`src/rtl/axis_fifo_rd_port.sv`:
```
// Read-side AXI-Stream master for the async FIFO core. Prefetches core words
// into a two-entry registered buffer so tdata/tvalid come straight from flops
// and fifo_ren never depends on tready. Optional fixed-length tlast framing.
module axis_fifo_rd_port #(
  parameter int DW      = 8,
  parameter int PKT_LEN = 0,
  parameter int CW      = (PKT_LEN > 1) ? $clog2(PKT_LEN) : 1
) (
  input  logic          clk,
  input  logic          rst,
  input  logic          fifo_empty,
  input  logic [DW-1:0] fifo_rdata,
  output logic          fifo_ren,
  output logic          m_axis_tvalid,
  input  logic          m_axis_tready,
  output logic [DW-1:0] m_axis_tdata,
  output logic          m_axis_tlast,
  output logic [1:0]    level
);

  typedef enum logic [1:0] {
    OCC0 = 2'd0,
    OCC1 = 2'd1,
    OCC2 = 2'd2
  } occ_t;

  localparam logic [CW-1:0] LAST_BEAT = CW'((PKT_LEN > 1) ? (PKT_LEN - 1) : 0);

  occ_t          occ;
  logic [DW-1:0] e0;
  logic [DW-1:0] e1;
  logic [CW-1:0] beat;
  logic          push;
  logic          pop;
  logic          beat_last;

  // Pop request depends only on reset, core flag and registered occupancy.
  assign fifo_ren      = ~rst & ~fifo_empty & (occ != OCC2);
  assign push          = fifo_ren;
  assign m_axis_tvalid = (occ != OCC0);
  assign pop           = m_axis_tvalid & m_axis_tready;
  assign m_axis_tdata  = e0;
  assign level         = occ;
  assign beat_last     = (beat == LAST_BEAT);

  // For PKT_LEN < 2 beat never leaves 0, so only the PKT_LEN selector matters.
  assign m_axis_tlast  = (PKT_LEN == 0) ? 1'b0 :
                         (PKT_LEN == 1) ? m_axis_tvalid :
                                          (m_axis_tvalid & beat_last);

  // Occupancy and buffer data movement; e0 is always the head beat.
  always_ff @(posedge clk) begin
    if (rst) begin
      occ <= OCC0;
      e0  <= '0;
      e1  <= '0;
    end else begin
      case ({push, pop})
        2'b10: begin
          if (occ == OCC0) begin
            e0  <= fifo_rdata;
            occ <= OCC1;
          end else begin
            e1  <= fifo_rdata;
            occ <= OCC2;
          end
        end
        2'b01: begin
          if (occ == OCC2) begin
            e0  <= e1;
            occ <= OCC1;
          end else begin
            occ <= OCC0;
          end
        end
        // Simultaneous push/pop only happens at OCC1: head is replaced in place.
        2'b11: e0 <= fifo_rdata;
        default: ;
      endcase
    end
  end

  // Beat-within-packet counter, advanced by each accepted beat.
  always_ff @(posedge clk) begin
    if (rst) begin
      beat <= '0;
    end else if (pop && (PKT_LEN > 1)) begin
      beat <= beat_last ? '0 : beat + 1'b1;
    end
  end

endmodule
```
`config.mk`:
```
export PLATFORM = ihp-sg13g2
export DESIGN_NAME = axis_fifo_rd_port
export DESIGN_NICKNAME = d
export VERILOG_FILES = /design/src/rtl/axis_fifo_rd_port.sv
export SDC_FILE = /design/constraint.sdc
export NUM_CORES = 1
export LEC_CHECK = 0
export BUFFER_PORTS_ARGS = -buffer_cell sg13g2_buf_4
export CELL_PAD_IN_SITES_DETAIL_PLACEMENT = 1
export CELL_PAD_IN_SITES_GLOBAL_PLACEMENT = 2
export CORE_UTILIZATION = 33
export CTS_CLUSTER_DIAMETER = 150
export CTS_CLUSTER_SIZE = 8
export DETAILED_ROUTE_END_ITERATION = 10
export GPL_TIMING_DRIVEN = 0
export PLACE_DENSITY_LB_ADDON = 0.05
export SETUP_SLACK_MARGIN = 0.05
export SLEW_MARGIN = 20
export SYNTH_ARGS = -nofsm -noshare
export SYNTH_HDL_FRONTEND = slang
export SYNTH_SLANG_ARGS = --single-unit
```
`constraint.sdc`:
```
create_clock -name clk -period 1.1 [get_ports clk]
set_input_delay 0.055 -clock clk [delete_from_list [all_inputs] [get_ports clk]]
set_output_delay 0.055 -clock clk [all_outputs]
set_load 0.005 [all_outputs]
```
Yosys cells after proc, flatten, opt, wreduce, memory -nomap -nowiden --
Cells that the tools add are included.
Word-level totals: register bits after elaboration 18, input bits 12, output and inout port bits 13, word-level logic and storage cells 28
Operators by class: reductions and logical operators 6, bitwise logic cells 6, equal/unequal tests 7, mux-type cells 6
Operator list (count):
- $pmux W8 S3 | 1
- $mux W8 | 2
- $eq A2 B2 Y1 const B | 3
- $ne A2 B2 Y1 const B | 3
- $pmux W2 S2 | 1
- $reduce_bool A2 Y1 | 2
- $and A1 B1 Y1 | 3
- $not A1 Y1 | 3
- $reduce_and A3 Y1 | 1
- $reduce_bool A3 Y1 | 1
- $eq A2 B1 Y1 const B | 1
- $logic_not A2 Y1 | 1
- $mux W2 | 1
- $reduce_and A2 Y1 | 1
- $mux W1 | 1

Depth between registers and ports, before layout --
Gate-level depths: netlist of run 1.
depth in word-level cells 6, gate-level depth with buffers 7, depth with buffers taken out 4

Worst setup path before layout of run 1 --
Ideal clock, no wire load.
path type reg2reg, from register occ[0], in the netlist level[0], to register e0[2], in the netlist m_axis_tdata[2], period minus slack after synthesis 0.972 ns, required time 0.962 ns, arrival time 0.834 ns, buffers on the path 2, path slack 0.128 ns, cell stages (with the launch flop) 7, setup time 0.138 ns, cell sequence dfrbpq_1 inv_1 a221oi_1 buf_4 buf_8 a21oi_1 a221oi_1
On the way: longest elaborated chain between the ends 5, elaborated cells on any way between the ends 14, classes of those cells 7 x eq/ne; 1 x mux; 2 x bitwise; 4 x reduce/logical
Ends and longest elaborated chain:
- start, declared | RTL line 29 | occ_t occ;
- start signal, assigned | RTL line 54 | occ <= OCC0;
- start signal, assigned | RTL line 62 | occ <= OCC1;
- start signal, assigned | RTL line 65 | occ <= OCC2;
- $ne A2 B2 Y1 or $reduce_bool A2 Y1 (tied branches) | RTL line 38, 40
- $and A1 B1 Y1 (on tied branches) | RTL line 38, 41
- $eq A2 B1 Y1 or $eq A2 B2 Y1 (tied branches) | RTL line 58 | case ({push, pop})
- $ne A2 B2 Y1 (no source line) or $reduce_bool A3 Y1 (tied branches)
- $reduce_and A3 Y1 (no source line)
- end signal, assigned | RTL line 61 | e0 <= fifo_rdata;
- end signal, assigned | RTL line 77 | 2'b11: e0 <= fifo_rdata;
- end, declared | RTL line 30 | logic [DW-1:0] e0;
Parallel ways exist; a longest one is shown, timed or not. A chain may end at the register's enable or synchronous reset.

Final worst setup path of run 1 --
from register occ[1], in the netlist level[1], to register e0[3], in the netlist m_axis_tdata[3]
Same word-level chain as after synthesis.

==> results.py, run 1 <==
metrics = {
    "floorplan": {
        "die_area_mm2": 0.0115,
        "num_rows": 18,
        "tap_cells": 0,
        "io-pin-count": 25,
        "start_util": 0.352,
        "die_y_um": 107,
        "die_w_um": 107,
        "fp.coreArea_mm2": 0.00487,
    },
    "sta": {
        "final.setup.tns_ns": 0,
        "tightestPinTransition_ns": 0.200,
        "fin_crit_sh": 0.939,
        "finalSetupViolations": 0,
        "slew_violations": 0,
        "finalWorstSetupSlack_ns": 0.0673,
        "hold_viol_final": 0,
        "finalClockSkew_ns": 0.00578,
        "drv_fanout": 0,
        "min_period_ns": 1.03,
        "fmax_mhz": 968,
        "rsz0062_at_grt": "true",
        "max-slew-margin-rel": 0.920,
    },
    "worst_setup_path": {
        "cp_max_fo": 8,
        "cp-start-kind": "flop",
        "critical_path_required_ns": 1.15,
        "path_class": "flop to flop",
        "crit_arrival_ns": 1.08,
        "crit_path_end_kind": "flop",
    },
    "detailed_routing": {
        "wl_mm": 3.82,
        "drt_iter0_drc": 32,
        "ant_nets": 0,
        "wl_per_cell_um": 22.7,
        "metal3_length_mm": 1.59,
        "vias": 858,
        "highest_layer": "Metal4",
        "viasPerCell": 5.11,
        "first_pass_iters": 4,
        "wl_metal4_um": 39,
        "metal2_length_mm": 2.20,
        "drc_errors": 0,
    },
    "place": {
        "dp_hpwl_mm": 2.70,
        "place_ws_ns": -0.251,
        "portBuffers": 23,
        "place_area_mm2": 0.00219,
        "gp_congestion": 0.470,
    },
    "global_routing": {
        "grt_use_total": 0.0499,
        "grt_pass1_vias": 882,
        "grt_first_pass_wirelength_mm": 5.89,
        "overflow": 0,
        "grt_max_degree": 9,
        "antenna_found_initial": 0,
    },
    "cts": {
        "clock_latency_ns": 0.19,
        "cts-root-buf": "buf_4",
        "cts_made_buffers": 5,
        "clk_pin_slew_worst_paths_ns": 0.04,
        "cts_sinks": 18,
        "cts_tree": "built",
        "clock_path_buffers": 2,
        "postCtsHoldBufs": 0,
        "htree_levels": 2,
    },
    "cells_and_area": {
        "area_delta_synth_final_pct": 43.1,
        "fillerInstances": 342,
        "antennaDiodeCount": 0,
        "finalInstanceArea_mm2": 0.00245,
        "nets": 180,
        "utilization": 0.503,
        "drive_gt1_frac": 0.268,
    },
    "logic_synthesis": {
        "synth_ff_type": "dfrbpq_1",
        "yosys.cell_types.count": 22,
        "synthCells": 109,
        "yosysWarnings": 1,
        "yosysSeqAreaShare": 0.515,
        "synth_area_leaders": "dfrbpq_1 52%, nand2_1 11%, a21oi_1 8.5%, a221oi_1 7.6%, inv_1 4.1%",
        "avgSynthCellArea_um2": 15.7,
        "synth_common_cells": "25 x nand2_1, 18 x dfrbpq_1, 16 x a21oi_1",
        "yosysTopAreaCell": "dfrbpq_1",
        "synth_most_common_cell": "nand2_1",
        "synthDominantCellAreaShare": 0.515,
        "synth_area_mm2": 0.00171,
        "ys_ff_latch": 18,
    },
    "run_status": {
        "status": "completed",
    },
    "pwr": {
        "peakVddDrop_uv": 6110,
        "power_density_mw_per_mm2": 614,
        "p_leak_nw": 152,
    },
    "worst_hold_path": {
        "hold_class": "input port to flop",
    },
    "flow_run": {
        "drv_cap": 0,
    },
}
==> cells in the final DEF, fill, tap and decap left out, drive strengths merged, types with 2 or more instances in the layout <==
master | Yosys | routed
a21o | 2 | 2
buf | 7 | 47
a21oi | 17 | 17
inv | 13 | 15
nand2 | 25 | 25
or2 | 2 | 2
dfrbpq | 18 | 18
nor2b | 2 | 2
nor2 | 4 | 4
o21ai | 2 | 2
a221oi | 9 | 9
tiehi | 1 | 18
and2 | 3 | 3
==> critical path: stages, from the launching register on <==
cell,delay (ns)
dfrbpq_2,0.21
and2_1,0.09
a221oi_1,0.16
buf_4,0.15
buf_8,0.08
buf_16,0.07
a21oi_2,0.03
a221oi_1,0.11
==> power by group <==
part	internal [W]	total [W]	switching [W]
Sequential	0.000929	0.000942	0.0000130
Clock	0.000173	0.000334	0.000162
Combinational	0.000130	0.000227	0.0000974
==> cell families after synthesis <==
| logic type | count (synthesis) | synth area share |
|---|---|---|
| buffers and inverters | 20 | 0.0954 |
| AO/OA/AOI/OAI | 31 | 0.201 |
| AND/OR/NAND/NOR | 37 | 0.169 |
| multiplexers | 1 | 0.0106 |
| other | 2 | 0.00848 |
| flip-flops | 18 | 0.515 |
==> cell type report <==
type | count | area (um^2) | area share
flip-flops and latches | 18 | 885 | 0.362
tie cells | 19 | 138 | 0.0563
plain buffers | 6 | 99.8 | 0.0408
multi-input cells | 69 | 668 | 0.273
repair buffers | 36 | 501 | 0.205
clock inverters | 2 | 10.9 | 0.00445
clock buffers | 5 | 72.6 | 0.0297
inverters | 13 | 72.6 | 0.0297
==> sequential cells by signal, summed over array words and instances, names as in the netlist <==
signal and cells:
e1 8, m_axis_tdata 8, level 2
==> layer usage <==
layer	vias to the layer above	track usage
Metal1	478	-
Metal2	365	0.129
Metal3	15	0.0766
Metal4	0	0
Metal5	-	0
==> repair_timing <==
item / 4_1_cts / 5_1_grt
resized for setup: 7 / 9
pin swaps: 2 / 7
setup buffers: 6 / 4
setup endpoints to repair: 16 / 16
==> path summary, 6_finish.rpt <==
| check | from | end | slack, ns | cells past startpoint |
|---|---|---|---|---|
| setup reg to reg | level[1]$_SDFFE_PP0P_ | m_axis_tdata[3]$_SDFFE_PP0P_ | 0.07 | 7 |
| setup / recovery | level[1]$_SDFFE_PP0P_ | m_axis_tdata[3]$_SDFFE_PP0P_ | 0.07 | 7 |
| hold reg to reg | e1[4]$_SDFFE_PP0P_ | e1[4]$_SDFFE_PP0P_ | 0.30 | 2 |
| hold / removal | fifo_rdata[1] | e1[1]$_SDFFE_PP0P_ | 0.04 | 3 |
==> per-stage QoR <==
step           cells  total power (W)  hold slack (ns)
3_5_place_dp     152          0.00114            0.233
4_1_cts          165          0.00150           0.0342
5_1_grt          168          0.00157           0.0237
3_3_place_gp     149          0.00113            0.230
6_report         168          0.00150           0.0400
2_1_floorplan    126          0.00104            0.161
Note: power is estimated with default switching activity, not from simulation.
==> run 2, diff against run 1 <==
Settings changed: HOLD_SLACK_MARGIN from default to 0.08, SETUP_SLACK_MARGIN 0.05 to 0.2.
==> run 2 against run 1 <==
Net effect: the flow now finishes with violations (negative setup slack); sequential power about the same; worst setup slack lost 0.069 ns; global-route usage up 0.30 points; flip-flop and latch count is the same; non-clock buffer count increased by 23; die area is the same; first-iteration DRC count rose by 38%; combinational power rose by 18%; cell count increased by 14%; largest cell class unchanged; highest routed layer unchanged.
==> results.py, run 2 (synthesized netlist as in run 1, its figures left out) <==
metrics = {
    "run_status": {
        "status": "finished, violations left",
        "violations": "negative setup slack",
    },
    "sta": {
        "rsz0062_at_grt": "true",
        "fmax_mhz": 908,
        "max-slew-margin-rel": 0.923,
        "min_period_ns": 1.10,
        "finalWorstSetupSlack_ns": -0.00186,
        "finalSetupViolations": 2,
        "worst_hold_slack_ns": 0.121,
        "drv_fanout": 0,
        "slew_violations": 0,
        "tightestPinTransition_ns": 0.193,
        "finalClockSkew_ns": 0.00422,
        "fin_crit_sh": 1.00,
        "hold_viol_final": 0,
    },
    "cts": {
        "clk_pin_slew_worst_paths_ns": 0.04,
        "clock_latency_ns": 0.19,
        "cts_made_buffers": 5,
        "cts-root-buf": "buf_4",
        "cts_tree": "built",
        "htree_levels": 2,
        "clock_path_buffers": 2,
        "cts_sinks": 18,
    },
    "detailed_routing": {
        "wl_mm": 4.26,
        "ant_nets": 0,
        "vias": 963,
        "first_pass_iters": 5,
        "wl_per_cell_um": 22.2,
        "viasPerCell": 5.02,
        "drc_errors": 0,
        "drt_iter0_drc": 44,
    },
    "pwr": {
        "pwr-share-seq": 0.605,
        "clkPwrFrac": 0.224,
        "power_switching_share": 0.185,
        "intPower_w": 0.00127,
        "power_switching_w": 0.000289,
        "p_comb_frac": 0.172,
        "power_density_mw_per_mm2": 557,
        "peakVddDrop_uv": 3640,
        "p_leak_nw": 128,
    },
    "worst_setup_path": {
        "critical_path_required_ns": 1.17,
        "crit_arrival_ns": 1.17,
        "cp-start-kind": "flop",
        "crit_path_end_kind": "flop",
        "cp_max_fo": 2,
        "r2r_end": "level[0]$_SDFFE_PP0P_",
        "crit_cells": 10,
        "cp_cell_sequence": "and2_1 > buf_1 > buf_2 > buf_1 > buf_1 > buf_1 > buf_1 > or2_1 > a221oi_1 > nor2_1",
        "cp_slowest_cell": "dfrbpq_2",
        "rr_worst_depth": 10,
        "r2r_slack_ns": -0.002,
        "worstReg2RegStart": "level[1]$_SDFFE_PP0P_",
        "slowest_delay_ns": 0.19,
        "crit_path_frequent_cell": "buf_1",
        "path_class": "flop to flop",
        "crit_buf_inv": 6,
        "startpoint": "level[1]$_SDFFE_PP0P_",
        "cp_top_family": "buffers and inverters",
    },
    "global_routing": {
        "grt_max_degree": 9,
        "grt_pass1_vias": 982,
        "overflow": 0,
        "antenna_found_initial": 0,
        "grt_use_total": 0.0528,
        "grt_first_pass_wirelength_mm": 6.34,
    },
    "floorplan": {
        "die_area_mm2": 0.0115,
        "io-pin-count": 25,
        "num_rows": 18,
        "die_w_um": 107,
        "tap_cells": 0,
        "start_util": 0.352,
        "die_y_um": 107,
        "fp.coreArea_mm2": 0.00487,
    },
    "flow_run": {
        "drv_cap": 0,
    },
    "place": {
        "portBuffers": 23,
        "place_ws_ns": -0.230,
        "dp_hpwl_mm": 2.73,
        "gp_congestion": 0.458,
    },
    "cells_and_area": {
        "utilization": 0.575,
        "nets": 203,
        "antennaDiodeCount": 0,
        "drive_gt1_frac": 0.344,
        "final_common_cell": "buf_4",
        "area_delta_synth_final_pct": 63.6,
        "mostFrequentLayoutCells": "29 x buf_4, 22 x buf_1, 18 x tiehi",
    },
    "worst_hold_path": {
        "hold_depth": 4,
        "min_from": "rst",
        "hold_class": "input port to flop",
        "min_to": "m_axis_tdata[7]$_SDFFE_PP0P_",
    },
}
[run 2: changes by cell type in the layout (fill, tap and decap cells not counted), sizes merged]
cell         previous run  this run
buf                    47        63
dlygate4sd3             0         8
[run 2: worst min-delay path, delay by kind of cell]
kind / cells / cell delay [ns]
AO/OA/AOI/OAI: 2 / 0.09
buffers and inverters: 2 / 0.14
[run 2: cell type report]
class | count | area, um^2
Buffer | 7 | 123
Sequential cell | 18 | 885
Clock inverter | 2 | 10.9
Fill cell | 346 | 2070
Multi-Input combinational cell | 69 | 735
Timing Repair Buffer | 58 | 755
Tie cell | 19 | 138
Clock buffer | 6 | 79.8
Inverter | 13 | 72.6
[run 2: layer usage]
metal	part of all wire	wire length, um	vias to the layer above	GRT usage
Metal4	0.018	76	0	0
Metal2	0.61	2580	420	0.149
Metal1	-	-	522	-
Metal3	0.38	1600	21	0.0723
Metal5	0	0	-	0
[run 2: worst max-delay path by stage]
stage / end / slack (ns)
after global routing: m_axis_tdata[5]$_SDFFE_PP0P_ / -0.09
after CTS: m_axis_tdata[2]$_SDFFE_PP0P_ / 0.06
after global placement: m_axis_tdata[3]$_SDFFE_PP0P_ / 0.07
final: level[0]$_SDFFE_PP0P_ / -0.002
after detailed placement: m_axis_tdata[3]$_SDFFE_PP0P_ / -0.23
after floorplan: m_axis_tdata[2]$_SDFFE_PP0P_ / 0.19
[run 2: repair_timing]
| action | CTS | global route |
|---|---|---|
| resized for setup | 11 | 22 |
| endpoints found under the hold margin | 15 | 0 |
| setup buffers | 14 | 10 |
| hold buffers | 8 | 0 |
| pin swaps | 6 | 14 |
| setup endpoints to repair | 16 | 17 |
[run 2: through the flow]
stage | area, um^2 | cells | power, W | setup TNS (ns)
floorplan | 1850 | 126 | 0.00104 | 0
global placement | 2180 | 149 | 0.00113 | 0
detailed placement | 2200 | 152 | 0.00114 | -1.15
CTS | 2590 | 182 | 0.00154 | 0
global route | 2800 | 192 | 0.00162 | -0.554
finish | 2800 | 192 | 0.00156 | -0.00232
[run 2: power groups by stage]
stage	clock network, W	registers, W	logic [W]
2_1_floorplan	0	0.000952	0.0000901
3_3_place_gp	0	0.000954	0.000179
3_5_place_dp	0	0.000955	0.000187
4_1_cts	0.000356	0.000942	0.000239
5_1_grt	0.000387	0.000944	0.000292
6_report	0.000349	0.000942	0.000267
==> run 3, diff against run 2 <==
Settings changed: GPL_TIMING_DRIVEN 0 to default, HOLD_SLACK_MARGIN 0.08 to 0.12.
==> run 3 against run 2 <==
Net effect: the flow now finishes without violations; largest power group unchanged; first-iteration DRC count shrank 16%; clock power about the same; combinational power shrank 20%; worst setup slack improved by 0.089 ns; count of clock-buffer cells in the layout stayed put; non-clock buffer count is 13 lower; largest cell class unchanged.
==> results.py, run 3 (synthesized netlist as in run 1, its figures left out) <==
metrics = {
    "detailed_routing": {
        "drc_errors": 0,
        "viasPerCell": 5.09,
        "wl_mm": 3.75,
        "ant_nets": 0,
        "vias": 911,
        "drt_iter0_drc": 37,
        "wl_per_cell_um": 20.9,
        "first_pass_iters": 4,
    },
    "worst_setup_path": {
        "crit_path_frequent_cell": "a221oi_1",
        "r2r_slack_ns": 0.09,
        "crit_path_end_kind": "flop",
        "cp_max_fo": 6,
        "r2r_end": "m_axis_tdata[5]$_SDFFE_PP0P_",
        "critical_path_required_ns": 1.15,
        "rr_worst_depth": 6,
        "endpoint": "m_axis_tdata[5]$_SDFFE_PP0P_",
        "slowest_delay_ns": 0.21,
        "cp_top_family": "compound AO/OA/AOI/OAI gates",
        "startpoint": "level[1]$_SDFFE_PP0P_",
        "path_class": "flop to flop",
        "cp_cell_sequence": "and2_1 > a221oi_1 > buf_2 > buf_4 > a21oi_1 > a221oi_1",
        "crit_buf_inv": 2,
        "worstReg2RegStart": "level[1]$_SDFFE_PP0P_",
        "cp_slowest_cell": "dfrbpq_2",
        "crit_cells": 6,
        "cp-start-kind": "flop",
        "crit_arrival_ns": 1.07,
    },
    "sta": {
        "finalSetupViolations": 0,
        "fin_crit_sh": 0.920,
        "min_period_ns": 1.01,
        "final.setup.tns_ns": 0,
        "finalClockSkew_ns": 0.00428,
        "tightestPinTransition_ns": 0.222,
        "drv_fanout": 0,
        "fmax_mhz": 988,
        "hold_viol_final": 0,
        "max-slew-margin-rel": 0.912,
        "worst_hold_slack_ns": 0.129,
        "rsz0062_at_grt": "true",
        "slew_violations": 0,
    },
    "place": {
        "dp_hpwl_mm": 2.70,
        "placed_cells": 150,
        "gp_congestion": 0.458,
        "portBuffers": 23,
    },
    "floorplan": {
        "start_util": 0.352,
        "io-pin-count": 25,
        "num_rows": 18,
        "fp.coreArea_mm2": 0.00487,
        "tap_cells": 0,
        "die_y_um": 107,
        "die_w_um": 107,
        "die_area_mm2": 0.0115,
    },
    "flow_run": {
        "drv_cap": 0,
    },
    "cts": {
        "cts_sinks": 18,
        "cts-root-buf": "buf_4",
        "htree_levels": 2,
        "cts_tree": "built",
        "cts_made_buffers": 5,
        "clock_latency_ns": 0.19,
        "clock_path_buffers": 2,
        "clk_pin_slew_worst_paths_ns": 0.04,
    },
    "pwr": {
        "p_leak_nw": 142,
        "power_density_mw_per_mm2": 593,
        "finalPower_w": 0.00150,
        "peakVddDrop_uv": 3680,
    },
    "run_status": {
        "status": "completed",
    },
    "cells_and_area": {
        "final_common_cell": "buf_4",
        "drive_gt1_frac": 0.257,
        "area_delta_synth_final_pct": 48.3,
        "fin_cells": 179,
        "antennaDiodeCount": 0,
        "nets": 190,
        "mostFrequentLayoutCells": "29 x buf_4, 25 x nand2_1, 18 x tiehi",
    },
    "global_routing": {
        "antenna_found_initial": 0,
        "grt_pass1_vias": 993,
        "grt_use_total": 0.0514,
        "grt_first_pass_wirelength_mm": 6.20,
        "overflow": 0,
        "grt_max_degree": 9,
    },
    "worst_hold_path": {
        "hold_class": "input port to flop",
    },
}
==> run 3: changes by cell type in the layout (fill, tap and decap cells not counted), sizes merged <==
cell         previous run  this run
buf                    63        48
dlygate4sd3             8        10
==> run 3: area by class of cell <==
class,instances,area (um^2)
Multi-Input combinational cell,69,682
Tie cell,19,138
Fill cell,354,2330
Timing Repair Buffer,52,668
Clock inverter,2,10.9
Clock buffer,6,79.8
Sequential cell,18,885
Inverter,13,72.6
==> run 3: through the flow <==
step / utilization / instance area, um^2 / worst slack [ns]
floorplan: - / 1850 / 0.188
global placement: 0.441 / 2150 / 0.0713
detailed placement: 0.441 / 2150 / 0.0267
CTS: 0.516 / 2510 / 0.130
global route: 0.521 / 2540 / 0.00984
finish: 0.521 / 2540 / 0.0876
==> run 3: repair_timing <==
item	in CTS	in global routing
pin swaps	6	3
gates resized for setup	6	7
endpoints found under the setup margin	16	18
endpoints found under the hold margin	16	0
hold buffers	10	0
setup buffers	11	0
==> run 3: where the power goes <==
part	switching [W]	total (W)	internal, W
registers	0.0000147	0.000944	0.000929
logic	0.0000914	0.000214	0.000122
clock network	0.000164	0.000347	0.000183
total	0.000270	0.00150	0.00123
==> run 3: metal layers <==
| layer | track usage | wire length (um) | vias up |
|---|---|---|---|
| Metal1 | - | - | 499 |
| Metal2 | 0.143 | 2230 | 403 |
| Metal3 | 0.0714 | 1470 | 7 |
| Metal4 | 0 | 52 | 2 |
| Metal5 | 0 | 1 | - |
==> run 3: how the worst min path moves through the flow <==
stage                                  endpoint  cells after the start           from  slack, ns
final                     level[1]$_SDFFE_PP0P_                      4     fifo_empty       0.13
after global routing      level[1]$_SDFFE_PP0P_                      4     fifo_empty       0.14
after CTS                 level[1]$_SDFFE_PP0P_                      4     fifo_empty       0.12
after detailed placement     e1[3]$_SDFFE_PP0P_                      2            rst       0.21
after global placement       e1[3]$_SDFFE_PP0P_                      2            rst       0.21
after floorplan              e1[0]$_SDFFE_PP0P_                      2  fifo_rdata[0]       0.16
==> run 3: worst register-to-register path, stage delays in order, from the launching register on <==
cell,delay [ns]
dfrbpq_2,0.21
and2_1,0.09
a221oi_1,0.16
buf_2,0.14
buf_4,0.11
a21oi_1,0.04
a221oi_1,0.13
